File: src/rtl/seg7_pkg.sv
// Shared constants for the HH:MM:SS seven-segment timer: segment patterns
// in {dp,g,f,e,d,c,b,a} order (active-high) and the time-field limits.
package seg7_pkg;

    localparam logic [7:0] SEG_0     = 8'h3F;
    localparam logic [7:0] SEG_1     = 8'h06;
    localparam logic [7:0] SEG_2     = 8'h5B;
    localparam logic [7:0] SEG_3     = 8'h4F;
    localparam logic [7:0] SEG_4     = 8'h66;
    localparam logic [7:0] SEG_5     = 8'h6D;
    localparam logic [7:0] SEG_6     = 8'h7D;
    localparam logic [7:0] SEG_7     = 8'h07;
    localparam logic [7:0] SEG_8     = 8'h7F;
    localparam logic [7:0] SEG_9     = 8'h6F;
    localparam logic [7:0] SEG_BLANK = 8'h00;

    localparam int SEC_MAX  = 59;
    localparam int MIN_MAX  = 59;
    localparam int HOUR_MAX = 23;

    // Per-digit limits derived from the field maxima.
    localparam logic [3:0] UNITS_MAX     = 4'd9;
    localparam logic [3:0] SEC_TENS_MAX  = 4'(SEC_MAX / 10);
    localparam logic [3:0] MIN_TENS_MAX  = 4'(MIN_MAX / 10);
    localparam logic [3:0] HOUR_TENS_MAX = 4'(HOUR_MAX / 10);
    localparam logic [3:0] HOUR_LAST_U   = 4'(HOUR_MAX % 10);

endpackage

File: src/rtl/bcd_to_7seg.sv
// Combinational BCD digit to seven-segment decoder; non-decimal codes blank.
module bcd_to_7seg
    import seg7_pkg::*;
(
    input  logic [3:0] digit_i,
    output logic [7:0] seg_o
);

    always_comb begin
        seg_o = SEG_BLANK;
        case (digit_i)
            4'd0:    seg_o = SEG_0;
            4'd1:    seg_o = SEG_1;
            4'd2:    seg_o = SEG_2;
            4'd3:    seg_o = SEG_3;
            4'd4:    seg_o = SEG_4;
            4'd5:    seg_o = SEG_5;
            4'd6:    seg_o = SEG_6;
            4'd7:    seg_o = SEG_7;
            4'd8:    seg_o = SEG_8;
            4'd9:    seg_o = SEG_9;
            default: seg_o = SEG_BLANK;
        endcase
    end

endmodule

File: src/rtl/seven_seg_timer_hms.sv
// 24-hour HH:MM:SS timer: tick prescaler, six BCD digit registers with a
// ripple carry chain, and one combinational segment decoder per digit.
module seven_seg_timer_hms
    import seg7_pkg::*;
#(
    parameter int TICKS_PER_SEC = 1
) (
    input  logic       clk,
    input  logic       resetn,
    output logic [7:0] sec0,
    output logic [7:0] sec1,
    output logic [7:0] min0,
    output logic [7:0] min1,
    output logic [7:0] hour0,
    output logic [7:0] hour1
);

    localparam int PW = (TICKS_PER_SEC > 1) ? $clog2(TICKS_PER_SEC) : 1;
    localparam logic [PW-1:0] PRESC_LAST = PW'(TICKS_PER_SEC - 1);

    logic [PW-1:0] presc_q, presc_d;
    logic          tick;

    logic [3:0] s0_q, s1_q, m0_q, m1_q, h0_q, h1_q;
    logic [3:0] s0_d, s1_d, m0_d, m1_d, h0_d, h1_d;
    logic       c_s0, c_s1, c_m0, c_m1, day_wrap;

    assign tick    = (presc_q == PRESC_LAST);
    assign presc_d = tick ? '0 : presc_q + PW'(1);

    // Each carry means "this digit is wrapping on this tick".
    assign c_s0     = tick & (s0_q == UNITS_MAX);
    assign c_s1     = c_s0 & (s1_q == SEC_TENS_MAX);
    assign c_m0     = c_s1 & (m0_q == UNITS_MAX);
    assign c_m1     = c_m0 & (m1_q == MIN_TENS_MAX);
    assign day_wrap = c_m1 & (h1_q == HOUR_TENS_MAX) & (h0_q == HOUR_LAST_U);

    always_comb begin
        s0_d = s0_q;
        s1_d = s1_q;
        m0_d = m0_q;
        m1_d = m1_q;
        h0_d = h0_q;
        h1_d = h1_q;
        if (tick) s0_d = c_s0 ? 4'd0 : s0_q + 4'd1;
        if (c_s0) s1_d = c_s1 ? 4'd0 : s1_q + 4'd1;
        if (c_s1) m0_d = c_m0 ? 4'd0 : m0_q + 4'd1;
        if (c_m0) m1_d = c_m1 ? 4'd0 : m1_q + 4'd1;
        if (c_m1) begin
            if (day_wrap) begin
                h0_d = 4'd0;
                h1_d = 4'd0;
            end else if (h0_q == UNITS_MAX) begin
                h0_d = 4'd0;
                h1_d = h1_q + 4'd1;
            end else begin
                h0_d = h0_q + 4'd1;
            end
        end
    end

    always_ff @(posedge clk) begin
        if (!resetn) begin
            presc_q <= '0;
            s0_q    <= 4'd0;
            s1_q    <= 4'd0;
            m0_q    <= 4'd0;
            m1_q    <= 4'd0;
            h0_q    <= 4'd0;
            h1_q    <= 4'd0;
        end else begin
            presc_q <= presc_d;
            s0_q    <= s0_d;
            s1_q    <= s1_d;
            m0_q    <= m0_d;
            m1_q    <= m1_d;
            h0_q    <= h0_d;
            h1_q    <= h1_d;
        end
    end

    bcd_to_7seg u_dec_s0 (.digit_i(s0_q), .seg_o(sec0));
    bcd_to_7seg u_dec_s1 (.digit_i(s1_q), .seg_o(sec1));
    bcd_to_7seg u_dec_m0 (.digit_i(m0_q), .seg_o(min0));
    bcd_to_7seg u_dec_m1 (.digit_i(m1_q), .seg_o(min1));
    bcd_to_7seg u_dec_h0 (.digit_i(h0_q), .seg_o(hour0));
    bcd_to_7seg u_dec_h1 (.digit_i(h1_q), .seg_o(hour1));

endmodule

File: config.mk
export PLATFORM = asap7
export DESIGN_NAME = seven_seg_timer_hms
export DESIGN_NICKNAME = d
export VERILOG_FILES = /design/src/rtl/seg7_pkg.sv /design/src/rtl/bcd_to_7seg.sv /design/src/rtl/seven_seg_timer_hms.sv
export SDC_FILE = /design/constraint.sdc
export NUM_CORES = 1
export LEC_CHECK = 0
export BUFFER_PORTS_ARGS = -buffer_cell BUFx2_ASAP7_75t_R
export CORE_ASPECT_RATIO = 1.5
export CORE_MARGIN = 1.5
export CORE_UTILIZATION = 59
export CORNER = WC
export DETAILED_ROUTE_END_ITERATION = 16
export PLACE_DENSITY = 0.79
export SLEW_MARGIN = 0
export SYNTH_ARGS = -nofsm -noshare
export SYNTH_HDL_FRONTEND = slang
export SYNTH_SLANG_ARGS = --single-unit
File: constraint.sdc
# times in ps, capacitances in fF
create_clock -name clk -period 700 [get_ports clk]
set_input_delay 35 -clock clk [delete_from_list [all_inputs] [get_ports clk]]
set_output_delay 35 -clock clk [all_outputs]
set_load 0.5 [all_outputs]
==> metrics.cfg, run 1 <==
[outcome]
status=completed

[min_path]
worstHoldPathType=primary input to register

[pwr]
leakage_uw=0.757
irDropWorstVdd_mv=1.44
power.density_mw_per_mm2=2830

[placed_design]
gp_congestion=0.540
place_inst=537
port_buffers=43
hpwl_um=706

[sta]
hold_ws_ps=57.7
clock_skew_ps=5.59
relSlewSlack=0.423
fin_crit_sh=0.841
min_period_ps=589
worst_slew_pin_slew_ps=185
fmax_ghz=1.70
tns_ps=0
setup_viol=0
drv_slew=0
grt_setup_unrepaired=no
report.final.hold_viol_count=0

[floorplan]
initial_core_util=0.608
rows=42
ioPinCount=50
fp.dieW_um=10.7
die_h_um=14.6
die-area_sq_um=157
design.core.area_sq_um=87.0

[worst_setup_path]
slowest_stage=DFFHQNx1
cp_top_family=simple AND/OR/NAND/NOR gates
critPathMaxFanout=11
worstPathArrival_ps=673
start_kind=register
worstPathCellList=INVx2, AND5x2, AND3x1, AND5x1, NOR3x2, OR4x1, OA211x2
slowest_delay_ps=104
crit_buf_inv=1
required_ps=784
path_class=register to register
endpoint_kind=register

[clocking]
cts_made_buffers=9
cts_hold_buffers=0
htreeDepth=3
cts_tree=built
cts-root-buf=BUFx4
insertion_delay_ps=89
path_clk_slew_ps=30
cts-resized-gates=0
cts.path.max_buffers=2
cts_setup_buffers=0
clock-sinks=67

[detailed_routing]
wl_um=898
route.detailed.drc=0
wl_per_cell_um=1.63
ant_nets=0
drt_iter0_markers=65
firstDrtPassIters=2
vias=3620
vias_per_cell=6.57

[yosys]
synth-main-ff-cell=DFFHQNx1
syn_area_sq_um=52.9
syn_avg_cell_area_sq_um=0.120
synth_cell_types=39
synth_most_common_cell=INVx1
async_flop_share=0
ys_seq_elements=67
synth.largest_area_cell=DFFHQNx1
synth_top_area_frac=0.370
synth_common_cells=82 x INVx1, 67 x DFFHQNx1, 34 x BUFx2
ys_seq_area_frac=0.370
synthCells=439
ys_warn_count=1
synth.area.top_cells=DFFHQNx1 37%, INVx1 6.8%, OA21x2 5.8%

[finish]
area_growth_pct=9.46
insertedDiodeCount=0
utilization=0.665
layout-drive-gt1-share=0.330
final_cells=551
finish.net_count=466

[job]
maxCapViolations=0

[grt]
grt_pass1_vias=3478
grt-ovfl-total=0
grt_max_degree=27
track_usage=0.0739
grt_pass1_wl_mm=1.49

worst register-to-register path, stage delays in order (launching register included):
cell and delay (ps):
DFFHQNx1 104, INVx2 32, AND5x2 80, AND3x1 103, AND5x1 93, NOR3x2 47, OR4x1 70, OA211x2 57
final timing paths:
check                             from                        end  slack [ps]  cells after the start
setup / recovery  s0_q[0]$_SDFFE_PN0N_  u_dec_h1.seg_o[0]$_DFF_P_         111                      7
hold reg to reg   m1_q[3]$_SDFFE_PN0P_  u_dec_m1.seg_o[0]$_DFF_P_         118                      1
hold / removal                  resetn  u_dec_h0.seg_o[1]$_DFF_P_          58                      4
setup reg to reg  s0_q[0]$_SDFFE_PN0N_  u_dec_h1.seg_o[0]$_DFF_P_         111                      7
cell type report:
type,instances,area [sq um]
clock buffer,14,1.81
fill,473,29.1
inverter,92,4.23
multi-input combinational,242,26.2
sequential,67,19.5
tap,84,2.45
tie,7,0.306
timing repair buffer,45,3.28
registers in the layout (all words and copies together) (netlist names), 7 cells and up:
register,flops
u_dec_h0.seg_o,7
u_dec_h1.seg_o,7
u_dec_m0.seg_o,7
u_dec_m1.seg_o,7
u_dec_s0.seg_o,7
u_dec_s1.seg_o,7
cells in the final DEF (no fill, tap or decap), types with 2 or more instances in the layout:
cell type	n
XNOR2x2	9
AOI21x1	4
NOR2x1	6
OR2x2	5
BUFx2	46
AO22x1	7
OA31x2	3
AND4x1	17
OAI21x1	5
INVx2	8
BUFx10	4
DFFHQNx1	67
OR3x1	12
OR4x1	10
AND3x1	16
TIELOx1	7
AND5x1	6
BUFx4	9
OR5x1	7
OA21x2	30
INVx1	82
OAI22x1	3
AO32x1	2
OA211x2	14
NAND2x1	31
AO31x2	4
AO21x1	27
AND2x2	15
where the power goes:
group / leakage [uW] / internal, uW / switching, uW
Sequential: 0.199 / 90.2 / 0.663
Clock: 0.0328 / 37.8 / 28.1
Combinational: 0.525 / 2.96 / 3.30
Total: 0.757 / 131 / 32.0
stage by stage:
stage | setup slack [ps] | area (sq um) | power (uW)
after floorplan | 128 | 53.1 | 100
after global placement | 133 | 56.0 | 101
after detailed placement | 119 | 56.0 | 101
after CTS | 117 | 57.9 | 165
after global routing | 98.6 | 57.9 | 168
final | 111 | 57.9 | 164
metal layers:
metal  global-route usage  vias to the layer above  wire [um]
M1                      -                     1501          -
M2                  0.124                     1910        289
M3                  0.175                      157        515
M4                 0.0236                       52         51
M5                 0.0321                        0         42
M6                      0                        0          0
M7                      0                        -          0
logic make-up (layout without fill, tap and decap cells):
logic type	count (synthesis)	in the layout	share of synthesized area
AOI/OAI and AO/OA	103	103	0.226
xor gates and xnor gates	9	9	0.0273
buffers and inverters	129	151	0.133
DFF	67	67	0.370
other	1	7	0.000828
and+or+nand+nor	130	130	0.243
No activity file was read; power rests on OpenSTA's default activity.
==> run 2, diff against run 1 <==
ABC_AREA = 1   (was not set)
CORE_UTILIZATION = 53   (was 59)
PLACE_DENSITY = 0.75   (was 0.79)
clock period = 540 ps   (was 700 ps; I/O delays follow)
==> run 2 against run 1 <==
Effect of this change:
- sequential cell count unchanged
- global-route usage fell by 1.8 points
- total power up 29%
- clock-buffer cell count increased by 1
- register-to-register slack lost 80 ps
- maximum frequency rose by 16%
- synthesized area decreased by 3.8%
- clock power is 27% higher
- wire length is 22% lower
- die area increased by 5.3%
- hold slack got worse by 30 ps
- highest routed layer unchanged
==> metrics.cfg, run 2 <==
[worst_setup_path]
slowest_stage=DFFHQNx1
worstPathCellList=NAND3x2, NOR2x2, NAND3x2, NOR2x2, OAI21x1, NOR2x1, OAI21x1, OAI21x1, NOR2x1, NOR2x2
start_kind=register
endpoint_kind=register
cp_top_family=simple AND/OR/NAND/NOR gates
crit_buf_inv=0  ; -1
slowest_delay_ps=100  ; -4 ps
worstPathArrival_ps=591  ; -82 ps
required_ps=622  ; -163 ps
critPathMaxFanout=7  ; -4
path_class=register to register

[grt]
grt_max_degree=16  ; -41%
grt-ovfl-total=0  ; unchanged
grt_pass1_vias=2978  ; -14%
track_usage=0.0561  ; -0.0177
grt_pass1_wl_mm=1.23  ; -18%

[detailed_routing]
ant_nets=0  ; unchanged
dr_wl_m4_um=44  ; -14%
m3_wirelength_um=384  ; -25%
firstDrtPassIters=2  ; unchanged
drt_iter0_markers=58  ; -11%
route.detailed.drc=0  ; unchanged
wl_per_cell_um=1.25  ; -24%
vias=3003  ; -17%
wl_um=703  ; -22%
detail_route.wirelength.m2_um=239  ; -17%
vias_per_cell=5.32  ; -19%

[sta]
relSlewSlack=0.626  ; +0.203
worst_slew_pin_slew_ps=120  ; -64.9 ps
report.final.hold_viol_count=0  ; unchanged
clock_skew_ps=5.77  ; +0.172 ps
drv_slew=0  ; unchanged
setup_viol=0  ; unchanged
grt_setup_unrepaired=no
fin_crit_sh=0.943  ; +0.102
tns_ps=0  ; unchanged
fmax_ghz=1.96  ; +16%
min_period_ps=509  ; -79.6 ps

[clocking]
cts_setup_buffers=0  ; unchanged
cts-root-buf=BUFx4
cts_hold_buffers=0  ; unchanged
cts_made_buffers=9  ; unchanged
clock-sinks=67  ; unchanged
cts_tree=built
cts.path.max_buffers=2  ; unchanged
insertion_delay_ps=90  ; about the same
htreeDepth=3  ; unchanged
path_clk_slew_ps=31  ; about the same
cts-resized-gates=0  ; unchanged

[yosys]
synth-main-ff-cell=DFFHQNx1
synth.largest_area_cell=DFFHQNx1
syn_area_sq_um=50.8  ; -3.8%
synth_comb_area_leader=simple AND/OR/NAND/NOR gates
synth_top_area_frac=0.384  ; +0.0147
synth_common_cells=95 x INVx1, 67 x DFFHQNx1, 34 x NAND2x1
synthCells=414  ; -5.7%
yosys.area_share.simple=0.266  ; +0.0226
synth_most_common_cell=INVx1
synth_cell_types=35  ; -10%
ys_seq_area_frac=0.384  ; +0.0147
async_flop_share=0  ; unchanged
ys_seq_elements=67  ; unchanged
synth.area.top_cells=DFFHQNx1 38%, INVx1 8.2%, AOI21x1 6.4%
synthAdderAreaFrac=0  ; unchanged
syn_avg_cell_area_sq_um=0.123  ; +2.0%
ys_warn_count=1  ; unchanged
synthXorXnorAreaFrac=0.0445  ; +0.0172
synth_compound_area_frac=0.174  ; -0.0524

[placed_design]
dpl_cell_area_sq_um=55.8  ; -0.47%
port_buffers=43  ; unchanged
place_inst=542  ; +0.93%
hpwl_um=582  ; -17%
gp_congestion=0.538  ; -0.39%

[finish]
finish.net_count=476  ; +2.1%
layout_common_cells=95 x INVx1, 67 x DFFHQNx1, 61 x BUFx2, 34 x NAND2x1, 33 x NOR2x1
fillers=502  ; +6.1%
final_cell_area_sq_um=58.2  ; +0.55%
layout-drive-gt1-share=0.322  ; -0.00759
final_cells=564  ; +2.4%
insertedDiodeCount=0  ; unchanged
final_common_cell=INVx1
area_growth_pct=14.5

[floorplan]
initial_core_util=0.551  ; -0.0563
die-area_sq_um=165  ; +5.3%
ioPinCount=50  ; unchanged
die_h_um=15.0  ; +2.8%
design.core.area_sq_um=92.2  ; +6.0%
fp.dieW_um=11.0  ; +2.5%
rows=43  ; +2.4%

[pwr]
power.density_mw_per_mm2=3620  ; +28%
leakage_uw=0.769  ; +1.6%
totalPowerFinal_uw=211  ; +29%
irDropWorstVdd_mv=1.58  ; +9.9%

[min_path]
worstHoldPathType=primary input to register

[outcome]
status=completed

[job]
maxCapViolations=0  ; unchanged

run 2: cell types whose count changed in the layout (fill, tap and decap cells not counted), sizes merged, moves of 13 or more:
cell / delta
AND4: -14
AO21: -16
AOI21: +24
BUF: +16
INV: +15
NOR2: +39
OA21: -14
OA211: -13
run 2: path summary, 6_finish.rpt:
check | endpoint | depth (start not counted) | slack (ps) | from
worst max-delay path | u_dec_h1.seg_o[5]$_DFF_P_ | 10 | 31 | s0_q[1]$_SDFFE_PN0N_
worst min-delay path | h0_q[1]$_SDFFE_PN0P_ | 3 | 28 | resetn
worst max register to register | u_dec_h1.seg_o[5]$_DFF_P_ | 10 | 31 | s0_q[1]$_SDFFE_PN0N_
worst min register to register | s0_q[0]$_SDFFE_PN0N_ | 2 | 116 | s0_q[0]$_SDFFE_PN0N_
run 2: where the power goes:
| group | total (uW) | internal (uW) | switching, uW |
|---|---|---|---|
| Sequential | 118 | 117 | 0.684 |
| Clock | 83.5 | 46.9 | 36.6 |
| Combinational | 9.11 | 4.01 | 4.57 |
| Total | 211 | 168 | 41.8 |
run 2: layout make-up:
class                           count  area (sq um)  area share
Inverter                          107          4.90      0.0842
Sequential cell                    67          19.5       0.336
Tie cell                            7         0.306     0.00526
Clock buffer                       15          1.79      0.0308
Multi-Input combinational cell    222          24.7       0.424
Timing Repair Buffer               60          4.45      0.0764
Tap cell                           86          2.51      0.0431
run 2: per-layer routing:
layer | up-vias | part of all wire | global-route usage
M2 | 1518 | 0.34 | 0.101
M6 | 0 | 0 | 0
M7 | - | 0 | 0
M5 | 0 | 0.050 | 0.0316
M1 | 1346 | - | -
M3 | 102 | 0.55 | 0.120
M4 | 37 | 0.063 | 0.0208
run 2: tightest hold or removal path, stage by stage:
cell	delay, ps
BUFx2	25
INVx1	36
AOI21x1	47
run 2: stage by stage:
stage | setup WS [ps] | hold slack [ps] | utilization
after CTS | 8.66 | 28.8 | 0.625
after global placement | 25.0 | 112 | 0.605
final | 30.7 | 28.0 | 0.631
after detailed placement | 13.7 | 113 | 0.605
after global routing | 4.14 | 30.1 | 0.631
after floorplan | 33.4 | 62.5 | -
run 2: kinds of logic (layout without fill, tap and decap cells):
logic type,Yosys count,in the layout
AO/OA/AOI/OAI,78,78
flip-flops,67,67
other,1,7
AND/OR/NAND/NOR,129,130
XOR/XNOR,14,14
buffers and inverters,125,182
==> run 3, diff against run 2 <==
CORE_ASPECT_RATIO = not set   (was 1.5)
==> run 3 against run 2 <==
Effect of this change:
- sequential share of layout area rose by 0.41 points
- cell area decreased by 1.2%
- clock-buffer cell count is 1 lower
- first-iteration DRC count fell by 1.7%
- clock skew up 3.7 ps
- worst setup slack lost 8.5 ps
- combinational power down 2%
- wire length fell by 2.0%
- non-clock buffer count up 3
- critical path depth did not move
- critical endpoint unchanged
- cell count decreased by 2.3%
==> metrics.cfg, run 3 (synthesized netlist as in run 2, its figures left out) <==
[clocking]
cts.path.max_buffers=2  ; unchanged
clock-sinks=67  ; unchanged
insertion_delay_ps=95  ; +5 ps
htreeDepth=3  ; unchanged
cts_made_buffers=9  ; unchanged
path_clk_slew_ps=45  ; +15 ps
cts-root-buf=BUFx2
cts_tree=built

[worst_setup_path]
worstPathArrival_ps=589  ; about the same
required_ps=612  ; -10 ps
critPathMaxFanout=6  ; -1
start_kind=register
path_class=register to register
endpoint_kind=register

[finish]
layout-drive-gt1-share=0.328  ; +0.00631
insertedDiodeCount=0  ; unchanged
layout_common_cells=95 x INVx1, 72 x BUFx2, 67 x DFFHQNx1, 34 x NAND2x1, 33 x NOR2x1
final_common_cell=INVx1
area_growth_pct=13.1
utilization=0.622  ; -0.00897
finish.net_count=479  ; +0.63%

[min_path]
worstHoldPathType=primary input to register

[detailed_routing]
vias=3036  ; +1.1%
wl_um=689  ; -2.0%
wl_per_cell_um=1.25  ; +0.32%
vias_per_cell=5.51  ; +3.5%
ant_nets=0  ; unchanged
drt_iter0_markers=57  ; -1.7%
route.detailed.drc=0  ; unchanged
firstDrtPassIters=3  ; +1

[sta]
hold_ws_ps=22.4  ; -5.68 ps
min_period_ps=518  ; +8.52 ps
worst_slew_pin_slew_ps=119  ; -1.15 ps
fmax_ghz=1.93  ; -1.6%
report.final.hold_viol_count=0  ; unchanged
clock_skew_ps=9.48  ; +3.71 ps
setup_viol=0  ; unchanged
relSlewSlack=0.629  ; +0.00361
drv_slew=0  ; unchanged
fin_crit_sh=0.959  ; +0.0158

[pwr]
pwr-share-seq=0.621  ; +0.061
p_comb_frac=0.047  ; +0.004
power_switching_share=0.225  ; +0.0260
internal_power_uw=146  ; -13%
irDropWorstVdd_mv=1.14  ; -28%
power.density_mw_per_mm2=3290  ; -9.1%
power.switching_uw=42.5  ; +1.6%
power_frac_clock=0.332  ; -0.064
leakage_uw=0.758  ; -1.5%

[job]
maxCapViolations=0  ; unchanged

[floorplan]
fp.dieW_um=12.8  ; +16%
rows=35  ; -19%
design.core.area_sq_um=92.4  ; +0.22%
die-area_sq_um=164  ; -0.74%
initial_core_util=0.550  ; -0.00122
ioPinCount=50  ; unchanged
die_h_um=12.8  ; -15%

[placed_design]
hpwl_um=555  ; -4.6%
port_buffers=43  ; unchanged
gp_congestion=0.528  ; -1.8%

[grt]
grt_max_degree=16  ; unchanged
grt_pass1_wl_mm=1.23  ; about the same
grt-ovfl-total=0  ; unchanged
track_usage=0.0562  ; about the same
grt_pass1_vias=2961  ; -0.57%

[outcome]
status=completed

-- run 3: final timing paths --
kind,end,start,slack [ps],cells past startpoint
worst max-delay path,u_dec_h1.seg_o[5]$_DFF_P_,s0_q[1]$_SDFFE_PN0N_,22,10
worst min-delay path,s1_q[1]$_SDFFE_PN0P_,resetn,22,4
worst max register to register,u_dec_h1.seg_o[5]$_DFF_P_,s0_q[1]$_SDFFE_PN0N_,22,10
worst min register to register,s0_q[0]$_SDFFE_PN0N_,s0_q[0]$_SDFFE_PN0N_,112,2
-- run 3: cell type report --
cell class | count | area, sq um
inverter | 107 | 4.90
sequential | 67 | 19.5
clock buffer | 14 | 1.20
timing repair buffer | 63 | 4.61
tap | 70 | 2.04
clock inverter | 1 | 0.0729
tie | 7 | 0.306
multi-input combinational | 222 | 24.8
fill | 495 | 34.9
-- run 3: power groups by stage --
stage                     sequential [uW]  combinational, uW  clock, uW
after global placement                122               8.78          0
final                                 117               8.95       62.8
after floorplan                       122               7.76          0
after global routing                  117               9.62       68.7
after CTS                             117               8.88       64.3
after detailed placement              122               8.80          0
-- run 3: metal layers --
layer / global-route usage / wire [um] / vias up
M1: - / - / 1349
M2: 0.121 / 289 / 1552
M3: 0.107 / 326 / 99
M4: 0.0215 / 43 / 36
M5: 0.0259 / 30 / 0
M6: 0 / 0 / 0
M7: 0 / 0 / -
-- run 3: worst max-delay path, cell delays in order (launching register included) --
cell and delay, ps:
DFFHQNx1 108, NAND3x2 46, NOR2x2 39, NAND3x2 48, AOI211x1 50, BUFx2 54, NOR2x1 18, OAI21x1 21
AOI21x1 50, NOR2x1 43, NOR2x2 17
-- run 3: timing repair --
action,CTS,global route
resized for setup,0,1
hold buffers,0,0
setup endpoints to repair,0,10
setup buffers,0,7
-- run 3: per-stage QoR --
step | setup WS, ps | total power, uW | std cells | area, sq um | setup TNS, ps
global placement | 22.7 | 131 | 528 | 55.5 | 0
global route | -1.23 | 196 | 551 | 57.5 | -1.23
detailed placement | 9.67 | 131 | 528 | 55.5 | 0
floorplan | 33.4 | 130 | 420 | 51.1 | 0
finish | 22.1 | 189 | 551 | 57.5 | 0
CTS | 1.16 | 191 | 543 | 56.7 | 0
